[src/rtl/toggle_req_debouncer.sv]
// Push-button front end: 2-flop synchroniser, stability counter and a 4-state
// qualifier that emits one t_pulse per confirmed press for the downstream T-FF.
module toggle_req_debouncer #(
  parameter int DEBOUNCE_CYCLES = 4,
  parameter int CNT_W           = 3
) (
  input  logic clk,
  input  logic reset,
  input  logic btn,
  input  logic en,
  output logic t_pulse,
  output logic btn_stable,
  output logic busy
);

  typedef enum logic [1:0] {
    ST_LOW   = 2'd0,
    CHK_HIGH = 2'd1,
    ST_HIGH  = 2'd2,
    CHK_LOW  = 2'd3
  } state_e;

  localparam logic [CNT_W-1:0] CNT_LAST = CNT_W'(DEBOUNCE_CYCLES - 1);
  localparam logic [CNT_W-1:0] CNT_ONE  = CNT_W'(1);
  localparam logic [CNT_W-1:0] CNT_ZERO = CNT_W'(0);

  logic             sync1_q, sync1_d;
  logic             sync2_q, sync2_d;
  state_e           state_q, state_d;
  logic [CNT_W-1:0] cnt_q, cnt_d;
  logic             t_pulse_q, t_pulse_d;
  logic             stable_q, stable_d;
  logic             busy_q, busy_d;

  // Next-state and next-output logic of the synchroniser and qualifier.
  always_comb begin
    sync1_d   = btn;
    sync2_d   = sync1_q;
    state_d   = state_q;
    cnt_d     = cnt_q;
    stable_d  = stable_q;
    t_pulse_d = 1'b0;
    case (state_q)
      ST_LOW: begin
        if (sync2_q) begin
          state_d = CHK_HIGH;
          cnt_d   = CNT_ONE;
        end else begin
          cnt_d   = CNT_ZERO;
        end
      end
      CHK_HIGH: begin
        if (!sync2_q) begin
          state_d = ST_LOW;
          cnt_d   = CNT_ZERO;
        end else if (cnt_q == CNT_LAST) begin
          state_d   = ST_HIGH;
          cnt_d     = CNT_ZERO;
          stable_d  = 1'b1;
          t_pulse_d = en;
        end else begin
          cnt_d = cnt_q + CNT_ONE;
        end
      end
      ST_HIGH: begin
        if (!sync2_q) begin
          state_d = CHK_LOW;
          cnt_d   = CNT_ONE;
        end else begin
          cnt_d   = CNT_ZERO;
        end
      end
      CHK_LOW: begin
        // A release is only qualified, never pulsed.
        if (sync2_q) begin
          state_d = ST_HIGH;
          cnt_d   = CNT_ZERO;
        end else if (cnt_q == CNT_LAST) begin
          state_d  = ST_LOW;
          cnt_d    = CNT_ZERO;
          stable_d = 1'b0;
        end else begin
          cnt_d = cnt_q + CNT_ONE;
        end
      end
      default: begin
        state_d  = ST_LOW;
        cnt_d    = CNT_ZERO;
        stable_d = 1'b0;
      end
    endcase
    busy_d = (state_d == CHK_HIGH) || (state_d == CHK_LOW);
  end

  // State and registered outputs; reset abandons any qualification in flight.
  always_ff @(posedge clk or negedge reset) begin
    if (!reset) begin
      sync1_q   <= 1'b0;
      sync2_q   <= 1'b0;
      state_q   <= ST_LOW;
      cnt_q     <= CNT_ZERO;
      t_pulse_q <= 1'b0;
      stable_q  <= 1'b0;
      busy_q    <= 1'b0;
    end else begin
      sync1_q   <= sync1_d;
      sync2_q   <= sync2_d;
      state_q   <= state_d;
      cnt_q     <= cnt_d;
      t_pulse_q <= t_pulse_d;
      stable_q  <= stable_d;
      busy_q    <= busy_d;
    end
  end

  assign t_pulse    = t_pulse_q;
  assign btn_stable = stable_q;
  assign busy       = busy_q;

endmodule
[config.mk]
export PLATFORM = asap7
export DESIGN_NAME = toggle_req_debouncer
export DESIGN_NICKNAME = d
export VERILOG_FILES = /design/src/rtl/toggle_req_debouncer.sv
export SDC_FILE = /design/constraint.sdc
export NUM_CORES = 1
export LEC_CHECK = 0
export BUFFER_PORTS_ARGS = -buffer_cell BUFx4_ASAP7_75t_R
export CAP_MARGIN = 20
export CELL_PAD_IN_SITES_DETAIL_PLACEMENT = 0
export CELL_PAD_IN_SITES_GLOBAL_PLACEMENT = 1
export CORE_AREA = 0.5 0.5 4.6 4.8
export CORNER = WC
export CTS_CLUSTER_DIAMETER = 15
export DETAILED_ROUTE_END_ITERATION = 8
export DIE_AREA = 0 0 5.1 5.3
export PLACE_DENSITY_LB_ADDON = 0.1
export SLEW_MARGIN = 10
export SYNTH_ARGS = -nofsm -noshare
export SYNTH_HDL_FRONTEND = slang
export SYNTH_SLANG_ARGS = --single-unit
export TNS_END_PERCENT = 50
[constraint.sdc]
# times in ps, capacitances in fF
create_clock -name clk -period 576 [get_ports clk]
set_input_delay 57.6 -clock clk [delete_from_list [all_inputs] [get_ports clk]]
set_output_delay 57.6 -clock clk [all_outputs]
set_load 1 [all_outputs]
==> results.sh, run 1 <==
export IMPL_wl_m4_um=5
export IMPL_min_delay_start="btn"
export IMPL_clk_pin_slew_ps=28
export IMPL_cts_made_buffers=3
export IMPL_wirelength_um=81
export IMPL_crit_path_max_fanout=4
export IMPL_setup_viol_count_final=0
export IMPL_crit_family="simple AND/OR/NAND/NOR gates"
export IMPL_layout_nets=56
export IMPL_initial_utilization=0.341
export IMPL_place_inst=76
export IMPL_layout_drive_gt1_share=0.373
export IMPL_hold_path_class="in2reg"
export IMPL_dieWidth_um=5.10
export IMPL_finalWeightedCongestion=0.481
export IMPL_route_detailed_drc=0
export IMPL_crit_path_start_kind="flop"
export IMPL_critPathBufInv=0
export IMPL_syn_area_um2=5.60
export IMPL_dr_pass1_iters=1
export IMPL_worstMarginPinSlew_ps=75.6
export IMPL_crit_arrival_ps=353
export IMPL_rrSetupSlack_ps=272
export IMPL_ys_flop_type="DFFASRHQNx1"
export IMPL_cts_setup_buffers=0
export IMPL_ioPinCount=7
export IMPL_vias_per_cell=4.51
export IMPL_setup_tns_ps=0
export IMPL_track_usage=0.0453
export IMPL_period_share=0.529
export IMPL_hold_viol_final=0
export IMPL_hold_end="sync1_q"
export IMPL_port_buffers=6
export IMPL_hpwl_um=62.4
export IMPL_syn_to_final_growth_pct=36.7
export IMPL_placed_cell_area_um2=7.29
export IMPL_floorplan_die_area_um2=27.0
export IMPL_fin_crit_ps=304
export IMPL_slowest_stage="DFFASRHQNx1"
export IMPL_place_ws_ps=278
export IMPL_async_flop_share=1.00
export IMPL_vdd_drop_max_uv=938
export IMPL_clk_latency_ps=57
export IMPL_cts_sinks=9
export IMPL_cp_required_ps=624
export IMPL_m3_length_um=44
export IMPL_syn_instance_count=33
export IMPL_rows=15
export IMPL_ys_seq_elements=9
export IMPL_drv_slew=0
export IMPL_cp_end_kind="flop"
export IMPL_cts_root_buf="BUFx2"
export IMPL_fmax_mhz=3280
export IMPL_yosysWarningCount=1
export IMPL_stdcell_count=81
export IMPL_leakage_uw=0.0656
export IMPL_power_density_nw_per_um2=6090
export IMPL_wl_per_cell_um=1.00
export IMPL_drtIter0Drc=0
export IMPL_synth_top_area_share=0.609
export IMPL_synth_seq_area_share=0.609
export IMPL_slew_limit_headroom=0.764
export IMPL_cap_viol_max_count=0
export IMPL_cts_tree="built"
export IMPL_core_um2=16.4
export IMPL_synthDistinctLibCells=18
export IMPL_fin_ws_ps=272
export IMPL_grt_max_degree=10
export IMPL_rsz0062_at_grt="false"
export IMPL_fin_skew_ps=4.09
export IMPL_synthTopCellsByArea="DFFASRHQNx1 (61%), XOR2x2 (5.7%), INVx1 (3.9%)"
export IMPL_crit_type="reg2reg"
export IMPL_grt_pass1_wl_um=135
export IMPL_postRouteAntennaNets=0
export IMPL_status="finished clean"
export IMPL_htreeDepth=1
export IMPL_fill_cells=92
export IMPL_syn_area_per_cell_um2=0.170
export IMPL_final_cell_area_um2=7.65
export IMPL_final_cell_mix="DFFASRHQNx1 (9), TIEHIx1 (9), BUFx4 (6)"
export IMPL_r2r_cells=3
export IMPL_synth_top_cell_by_area="DFFASRHQNx1"
export IMPL_cts_buffer_depth=2
export IMPL_vias=365
export IMPL_reg2reg_to="btn_stable"
export IMPL_crit_chain="OR2x2 -> OR5x1 -> OA211x2"
export IMPL_grt_pass1_vias=334
export IMPL_diodes=0
export IMPL_r2r_start="cnt_q[0]"
export IMPL_holdPathStages=1
export IMPL_overflow=0
export IMPL_m2Wirelength_um=28
export IMPL_slowest_delay_ps=115
export IMPL_die_y_um=5.30
[registers in the layout, indices dropped and copies added (netlist names)]
| name | count |
|---|---|
| btn_stable | 1 |
| cnt_q | 3 |
| state_q | 2 |
| sync1_q | 1 |
| sync2_q | 1 |
| t_pulse | 1 |
[synthesized netlist by cell type (2+ instances only)]
library cell,n
AND3x1,2
XOR2x2,2
INVx1,5
DFFASRHQNx1,9
AND4x1,2
[through the flow]
step | total power (uW) | hold slack (ps) | util
finish | 46.6 | 11.7 | 0.467
global route | 48.0 | 7.65 | 0.467
CTS | 46.6 | 10.4 | 0.467
detailed placement | 36.3 | 63.7 | 0.444
global placement | 36.0 | 63.5 | 0.444
floorplan | 32.7 | 29.4 | -
[how the worst max path moves through the flow]
stage                    start    endpoint  slack (ps)  cells past startpoint
floorplan             cnt_q[0]  btn_stable         259                      4
global placement      cnt_q[0]  btn_stable         278                      3
detailed placement    cnt_q[0]  btn_stable         278                      3
CTS                   cnt_q[0]  btn_stable         273                      3
global route        state_q[0]        busy         268                      2
finish                cnt_q[0]  btn_stable         272                      3
[report_power, final]
| group | leakage (uW) | switching, uW | total (uW) | internal [uW] |
|---|---|---|---|---|
| clock | 0.00377 | 4.96 | 10.4 | 5.45 |
| combinational | 0.0421 | 5.70 | 14.8 | 9.07 |
| sequential | 0.0197 | 4.63 | 21.4 | 16.7 |
[routing by layer]
layer	vias up	global-route usage	share of wire
M1	134	-	-
M2	210	0.0926	0.35
M3	14	0.0820	0.54
M4	7	0.0159	0.062
M5	0	0.0349	0.037
M6	0	0	0
M7	-	0	0
[final cells by class]
class,instances,area (um2),area share
timing repair buffer,7,0.685,0.0895
clock buffer,4,0.292,0.0381
sequential,9,3.41,0.446
multi-input combinational,16,1.71,0.223
inverter,6,0.292,0.0381
tap,30,0.875,0.114
tie,9,0.394,0.0514
[repair_timing]
| item | CTS | global route |
|---|---|---|
| gates resized for setup | 0 | 0 |
| endpoints found under the hold margin | 5 | 0 |
| hold buffers | 1 | 0 |
[cell families after synthesis]
logic type	Yosys count	share of synthesized area
and+or+nand+nor	10	0.172
DFF	9	0.609
buffers and inverters	7	0.0781
AOI/OAI and AO/OA	4	0.0755
xor gates and xnor gates	2	0.0573
other	1	0.00781
(Power assumes the default switching activity.)
==> inputs of run 2 (changes only) <==
==> constraint.sdc (replaced) <==
# times in ps, capacitances in fF
create_clock -name clk -period 310 [get_ports clk]
set_input_delay 31 -clock clk [delete_from_list [all_inputs] [get_ports clk]]
set_output_delay 31 -clock clk [all_outputs]
set_load 1 [all_outputs]
==> run 2 against run 1 <==
Net effect: flip-flop and latch count unchanged; non-clock buffer count is 3 higher; die area stayed put; combinational power up 110%; register-to-register slack worse by 250 ps; power rose by 89%; fmax increased by 6.4%; hold slack got worse by 4.3 ps; largest cell class unchanged; cell count rose by 3.7%; via count rose by 3.6%.
==> results.sh, run 2 (same netlist as run 1, synthesis figures left out) <==
export IMPL_core_um2=16.4
export IMPL_initial_utilization=0.341
export IMPL_place_ws_ps=24.2
export IMPL_postRouteAntennaNets=0
export IMPL_dr_pass1_iters=2
export IMPL_largest_register_ffs=3
export IMPL_grt_pass1_vias=352
export IMPL_drtIter0Drc=1
export IMPL_regMostFlops="cnt_q"
export IMPL_overflow=0
export IMPL_hold_path_class="in2reg"
export IMPL_cts_made_buffers=3
export IMPL_diodes=0
export IMPL_cts_buffer_depth=2
export IMPL_final_cell_mix="DFFASRHQNx1 (9), TIEHIx1 (9), BUFx2 (8)"
export IMPL_largestRegisters="cnt_q: 3 flops, state_q: 2 flops"
export IMPL_rrSetupSlack_ps=24
export IMPL_htreeDepth=1
export IMPL_placed_cell_area_um2=7.36
export IMPL_fill_cells=81
export IMPL_setup_tns_ps=0
export IMPL_floorplan_die_area_um2=27.0
export IMPL_grt_max_degree=10
export IMPL_m2Wirelength_um=30
export IMPL_cap_viol_max_count=0
export IMPL_m3_length_um=40
export IMPL_fmax_mhz=3490
export IMPL_crit_type="reg2reg"
export IMPL_port_buffers=6
export IMPL_vias_per_cell=4.50
export IMPL_dieWidth_um=5.10
export IMPL_period_share=0.923
export IMPL_worstMarginPinSlew_ps=76.8
export IMPL_ioPinCount=7
export IMPL_vdd_drop_max_uv=1830
export IMPL_cp_end_kind="flop"
export IMPL_die_y_um=5.30
export IMPL_wl_m4_um=7
export IMPL_drv_slew=0
export IMPL_syn_to_final_growth_pct=40.6
export IMPL_clk_latency_ps=57
export IMPL_leakage_uw=0.0684
export IMPL_layout_drive_gt1_share=0.407
export IMPL_track_usage=0.0473
export IMPL_hold_viol_final=0
export IMPL_cts_tree="built"
export IMPL_crit_arrival_ps=339
export IMPL_ctsResizeCount=0
export IMPL_cts_root_buf="BUFx2"
export IMPL_wl_per_cell_um=1.00
export IMPL_fin_crit_ps=286
export IMPL_vias=378
export IMPL_rsz0062_at_grt="false"
export IMPL_crit_path_start_kind="flop"
export IMPL_final_cell_area_um2=7.87
export IMPL_rows=15
export IMPL_finalWeightedCongestion=0.491
export IMPL_clk_pin_slew_ps=28
export IMPL_wirelength_um=84
export IMPL_layout_nets=59
export IMPL_power_density_nw_per_um2=11200
export IMPL_status="finished clean"
export IMPL_hpwl_um=63.8
export IMPL_route_detailed_drc=0
export IMPL_grt_pass1_wl_um=140
export IMPL_crit_path_max_fanout=4
export IMPL_fin_skew_ps=4.08
export IMPL_setup_viol_count_final=0
export IMPL_slew_limit_headroom=0.760
export IMPL_fin_ws_ps=23.8
export IMPL_cp_required_ps=363
export IMPL_cts_sinks=9
run 2: changes by cell type in the layout (fill, tap and decap cells not counted), sizes merged:
cell	previous run	this run
BUF	11	14
run 2: path summary, 6_finish.rpt:
kind,start,endpoint,cells past startpoint
max,cnt_q[0],btn_stable,3
min,en,t_pulse,2
max reg2reg,cnt_q[0],btn_stable,3
min reg2reg,sync1_q,sync2_q,1
max in group asynchronous,reset,sync2_q,3
min in group asynchronous,reset,btn_stable,3
run 2: cell type report:
| type | instances | area [um2] | area share |
|---|---|---|---|
| clock buffers | 4 | 0.292 | 0.0370 |
| repair buffers | 10 | 0.904 | 0.115 |
| multi-input cells | 16 | 1.71 | 0.217 |
| well taps | 30 | 0.875 | 0.111 |
| inverters | 6 | 0.292 | 0.0370 |
| flip-flops and latches | 9 | 3.41 | 0.433 |
| tie cells | 9 | 0.394 | 0.0500 |
run 2: layer usage:
metal  track usage  vias to the layer above  share of wire
M2           0.101                      210           0.36
M1               -                      140              -
M7               0                        -              0
M3          0.0796                       20           0.48
M4          0.0212                        8          0.083
M6               0                        0              0
M5          0.0366                        0          0.060
run 2: power breakdown:
group	leakage [uW]	total, uW	internal [uW]	switching, uW
logic	0.0449	30.5	18.3	12.2
registers	0.0197	38.3	31.0	7.24
clock network	0.00377	19.4	10.1	9.28
total	0.0684	88.3	59.5	28.7
run 2: what timing repair did:
action | 4_1_cts | 5_1_grt
hold buffers | 3 | 0
endpoints found under the hold margin | 10 | 0
setup buffers | 0 | 0
run 2: per-stage QoR:
step                      instances  total power [uW]  utilization  hold WS (ps)
after floorplan                  41              60.7            -          2.75
after CTS                        84              88.6        0.480          7.20
after global placement           77              68.6        0.449          36.9
after detailed placement         77              68.9        0.449          37.4
after global routing             84              91.8        0.480          4.23
final                            84              88.3        0.480          7.42
run 2: critical path: stages (launching register included):
cell	delay, ps
DFFASRHQNx1	112
OR2x2	51
OR5x1	64
OA211x2	55
==> inputs of run 3 (changes only) <==
--- a/config.mk
+++ b/config.mk
@@ -5,7 +5,6 @@
 export SDC_FILE = /design/constraint.sdc
 export NUM_CORES = 1
 export LEC_CHECK = 0
-export BUFFER_PORTS_ARGS = -buffer_cell BUFx4_ASAP7_75t_R
 export CAP_MARGIN = 20
 export CELL_PAD_IN_SITES_DETAIL_PLACEMENT = 0
 export CELL_PAD_IN_SITES_GLOBAL_PLACEMENT = 1
@@ -14,6 +13,7 @@
 export CTS_CLUSTER_DIAMETER = 15
 export DETAILED_ROUTE_END_ITERATION = 8
 export DIE_AREA = 0 0 5.1 5.3
+export DONT_BUFFER_PORTS = 1
 export PLACE_DENSITY_LB_ADDON = 0.1
 export SLEW_MARGIN = 10
 export SYNTH_ARGS = -nofsm -noshare
==> run 3 against run 2 <==
Net effect: via count fell by 3.4%; clock skew shrank 0.54 ps; core utilization shrank 1.5 points; global-route usage fell by 0.15 points; largest cell class unchanged; largest power group unchanged; highest routed layer unchanged.
==> results.sh, run 3 (same netlist as run 1, synthesis figures left out) <==
export IMPL_grt_pass1_wl_um=133
export IMPL_cts_setup_buffers=0
export IMPL_crit_type="reg2reg"
export IMPL_power_density_nw_per_um2=11100
export IMPL_rows=15
export IMPL_cts_made_buffers=3
export IMPL_largestRegisters="cnt_q: 3 flops, state_q: 2 flops"
export IMPL_cts_sinks=9
export IMPL_placed_cell_area_um2=6.75
export IMPL_clk_pin_slew_ps=27
export IMPL_dieWidth_um=5.10
export IMPL_overflow=0
export IMPL_diodes=0
export IMPL_slowest_stage="DFFASRHQNx1"
export IMPL_cts_root_buf="BUFx2"
export IMPL_wl_per_cell_um=1.00
export IMPL_p_sw_uw=27.9
export IMPL_fin_ws_ps=15.3
export IMPL_crit_path_start_kind="flop"
export IMPL_layout_nets=58
export IMPL_port_buffers=0
export IMPL_grt_max_degree=10
export IMPL_drtIter0Drc=0
export IMPL_place_inst=71
export IMPL_hold_viol_final=0
export IMPL_dr_pass1_iters=1
export IMPL_rsz0062_at_grt="false"
export IMPL_ioPinCount=7
export IMPL_crit_arrival_ps=322
export IMPL_core_um2=16.4
export IMPL_htreeDepth=1
export IMPL_hpwl_um=60.7
export IMPL_setup_viol_count_final=0
export IMPL_vdd_drop_max_uv=1920
export IMPL_fin_skew_ps=3.54
export IMPL_layout_drive_gt1_share=0.396
export IMPL_syn_to_final_growth_pct=36.2
export IMPL_place_ws_ps=27.3
export IMPL_crit_family="flip-flops"
export IMPL_critPathBufInv=2
export IMPL_period_share=0.951
export IMPL_worstMarginPinSlew_ps=73.9
export IMPL_grt_pass1_vias=370
export IMPL_leakage_uw=0.0595
export IMPL_cts_tree="built"
export IMPL_p_int_uw=56.8
export IMPL_setup_tns_ps=0
export IMPL_clk_latency_ps=56
export IMPL_clkPwrFrac=0.226
export IMPL_cp_required_ps=337
export IMPL_cts_buffer_depth=2
export IMPL_fin_crit_ps=295
export IMPL_vias=365
export IMPL_regMostFlops="cnt_q"
export IMPL_layout_commonest_cell="BUFx2"
export IMPL_postRouteAntennaNets=0
export IMPL_switching_share=0.329
export IMPL_final_cell_area_um2=7.63
export IMPL_route_detailed_drc=0
export IMPL_hold_path_class="in2async"
export IMPL_largest_register_ffs=3
export IMPL_cap_viol_max_count=0
export IMPL_crit_path_max_fanout=5
export IMPL_slew_limit_headroom=0.769
export IMPL_stdcell_count=83
export IMPL_p_seq_frac=0.458
export IMPL_floorplan_die_area_um2=27.0
export IMPL_cp_end_kind="flop"
export IMPL_track_usage=0.0458
export IMPL_die_y_um=5.30
export IMPL_crit_chain="INVx3 -> AND3x1 -> AND4x1 -> BUFx2"
export IMPL_status="finished clean"
export IMPL_final_cell_mix="BUFx2 (13), DFFASRHQNx1 (9), TIEHIx1 (9)"
export IMPL_p_comb_frac=0.316
export IMPL_vias_per_cell=4.40
export IMPL_fmax_mhz=3390
export IMPL_finalWeightedCongestion=0.477
export IMPL_drv_slew=0
export IMPL_initial_utilization=0.341
export IMPL_slowest_delay_ps=117
export IMPL_wirelength_um=83
==> run 3: changes by cell type in the layout (fill, tap and decap cells not counted), sizes merged <==
cell  delta
BUF      -1
==> run 3: worst paths after layout <==
kind	slack [ps]	end	from	cells past startpoint
setup / recovery	15	t_pulse	state_q[0]	4
hold / removal	17	cnt_q[2]	reset	3
setup reg to reg	15	t_pulse	state_q[0]	4
hold reg to reg	71	sync2_q	sync1_q	1
max in group asynchronous	271	sync2_q	reset	3
min in group clk	22	t_pulse	en	3
==> run 3: stage by stage <==
step,utilization,hold WS (ps),power (uW)
after CTS,0.465,16.0,85.6
after detailed placement,0.412,2.98,64.7
after global placement,0.412,2.96,64.3
final,0.465,16.6,84.8
after floorplan,-,2.75,60.7
after global routing,0.465,14.7,88.3
==> run 3: area by class of cell <==
cell class | count | area [um2]
clock buffer | 4 | 0.292
fill | 88 | 8.78
inverter | 6 | 0.292
multi-input combinational | 16 | 1.71
sequential | 9 | 3.41
tap | 30 | 0.875
tie | 9 | 0.394
timing repair buffer | 9 | 0.656
==> run 3: worst register-to-register path, stage by stage, from the launching register on <==
cell and delay [ps]:
DFFASRHQNx1 117, INVx3 30, AND3x1 45, AND4x1 46, BUFx2 27
==> run 3: power groups by stage <==
stage	sequential [uW]	clock, uW	combinational (uW)
2_1_floorplan	39.0	0	21.7
3_3_place_gp	39.3	0	25.0
3_5_place_dp	39.5	0	25.3
4_1_cts	38.9	19.7	27.0
5_1_grt	39.5	20.7	28.1
6_report	38.9	19.2	26.8
==> run 3: per-layer routing <==
layer	global-route usage	routed length (um)	up-vias
M1	-	-	138
M2	0.0741	28	198
M3	0.0930	43	22
M4	0.0248	6	7
M5	0.0333	5	0
M6	0	0	0
M7	0	0	-
==> run 3: what timing repair did <==
| action | in CTS | in global routing |
|---|---|---|
| endpoints found under the setup margin | 0 | 0 |
| resized for setup | 0 | 0 |
| hold buffers | 8 | 0 |
| endpoints found under the hold margin | 11 | 0 |
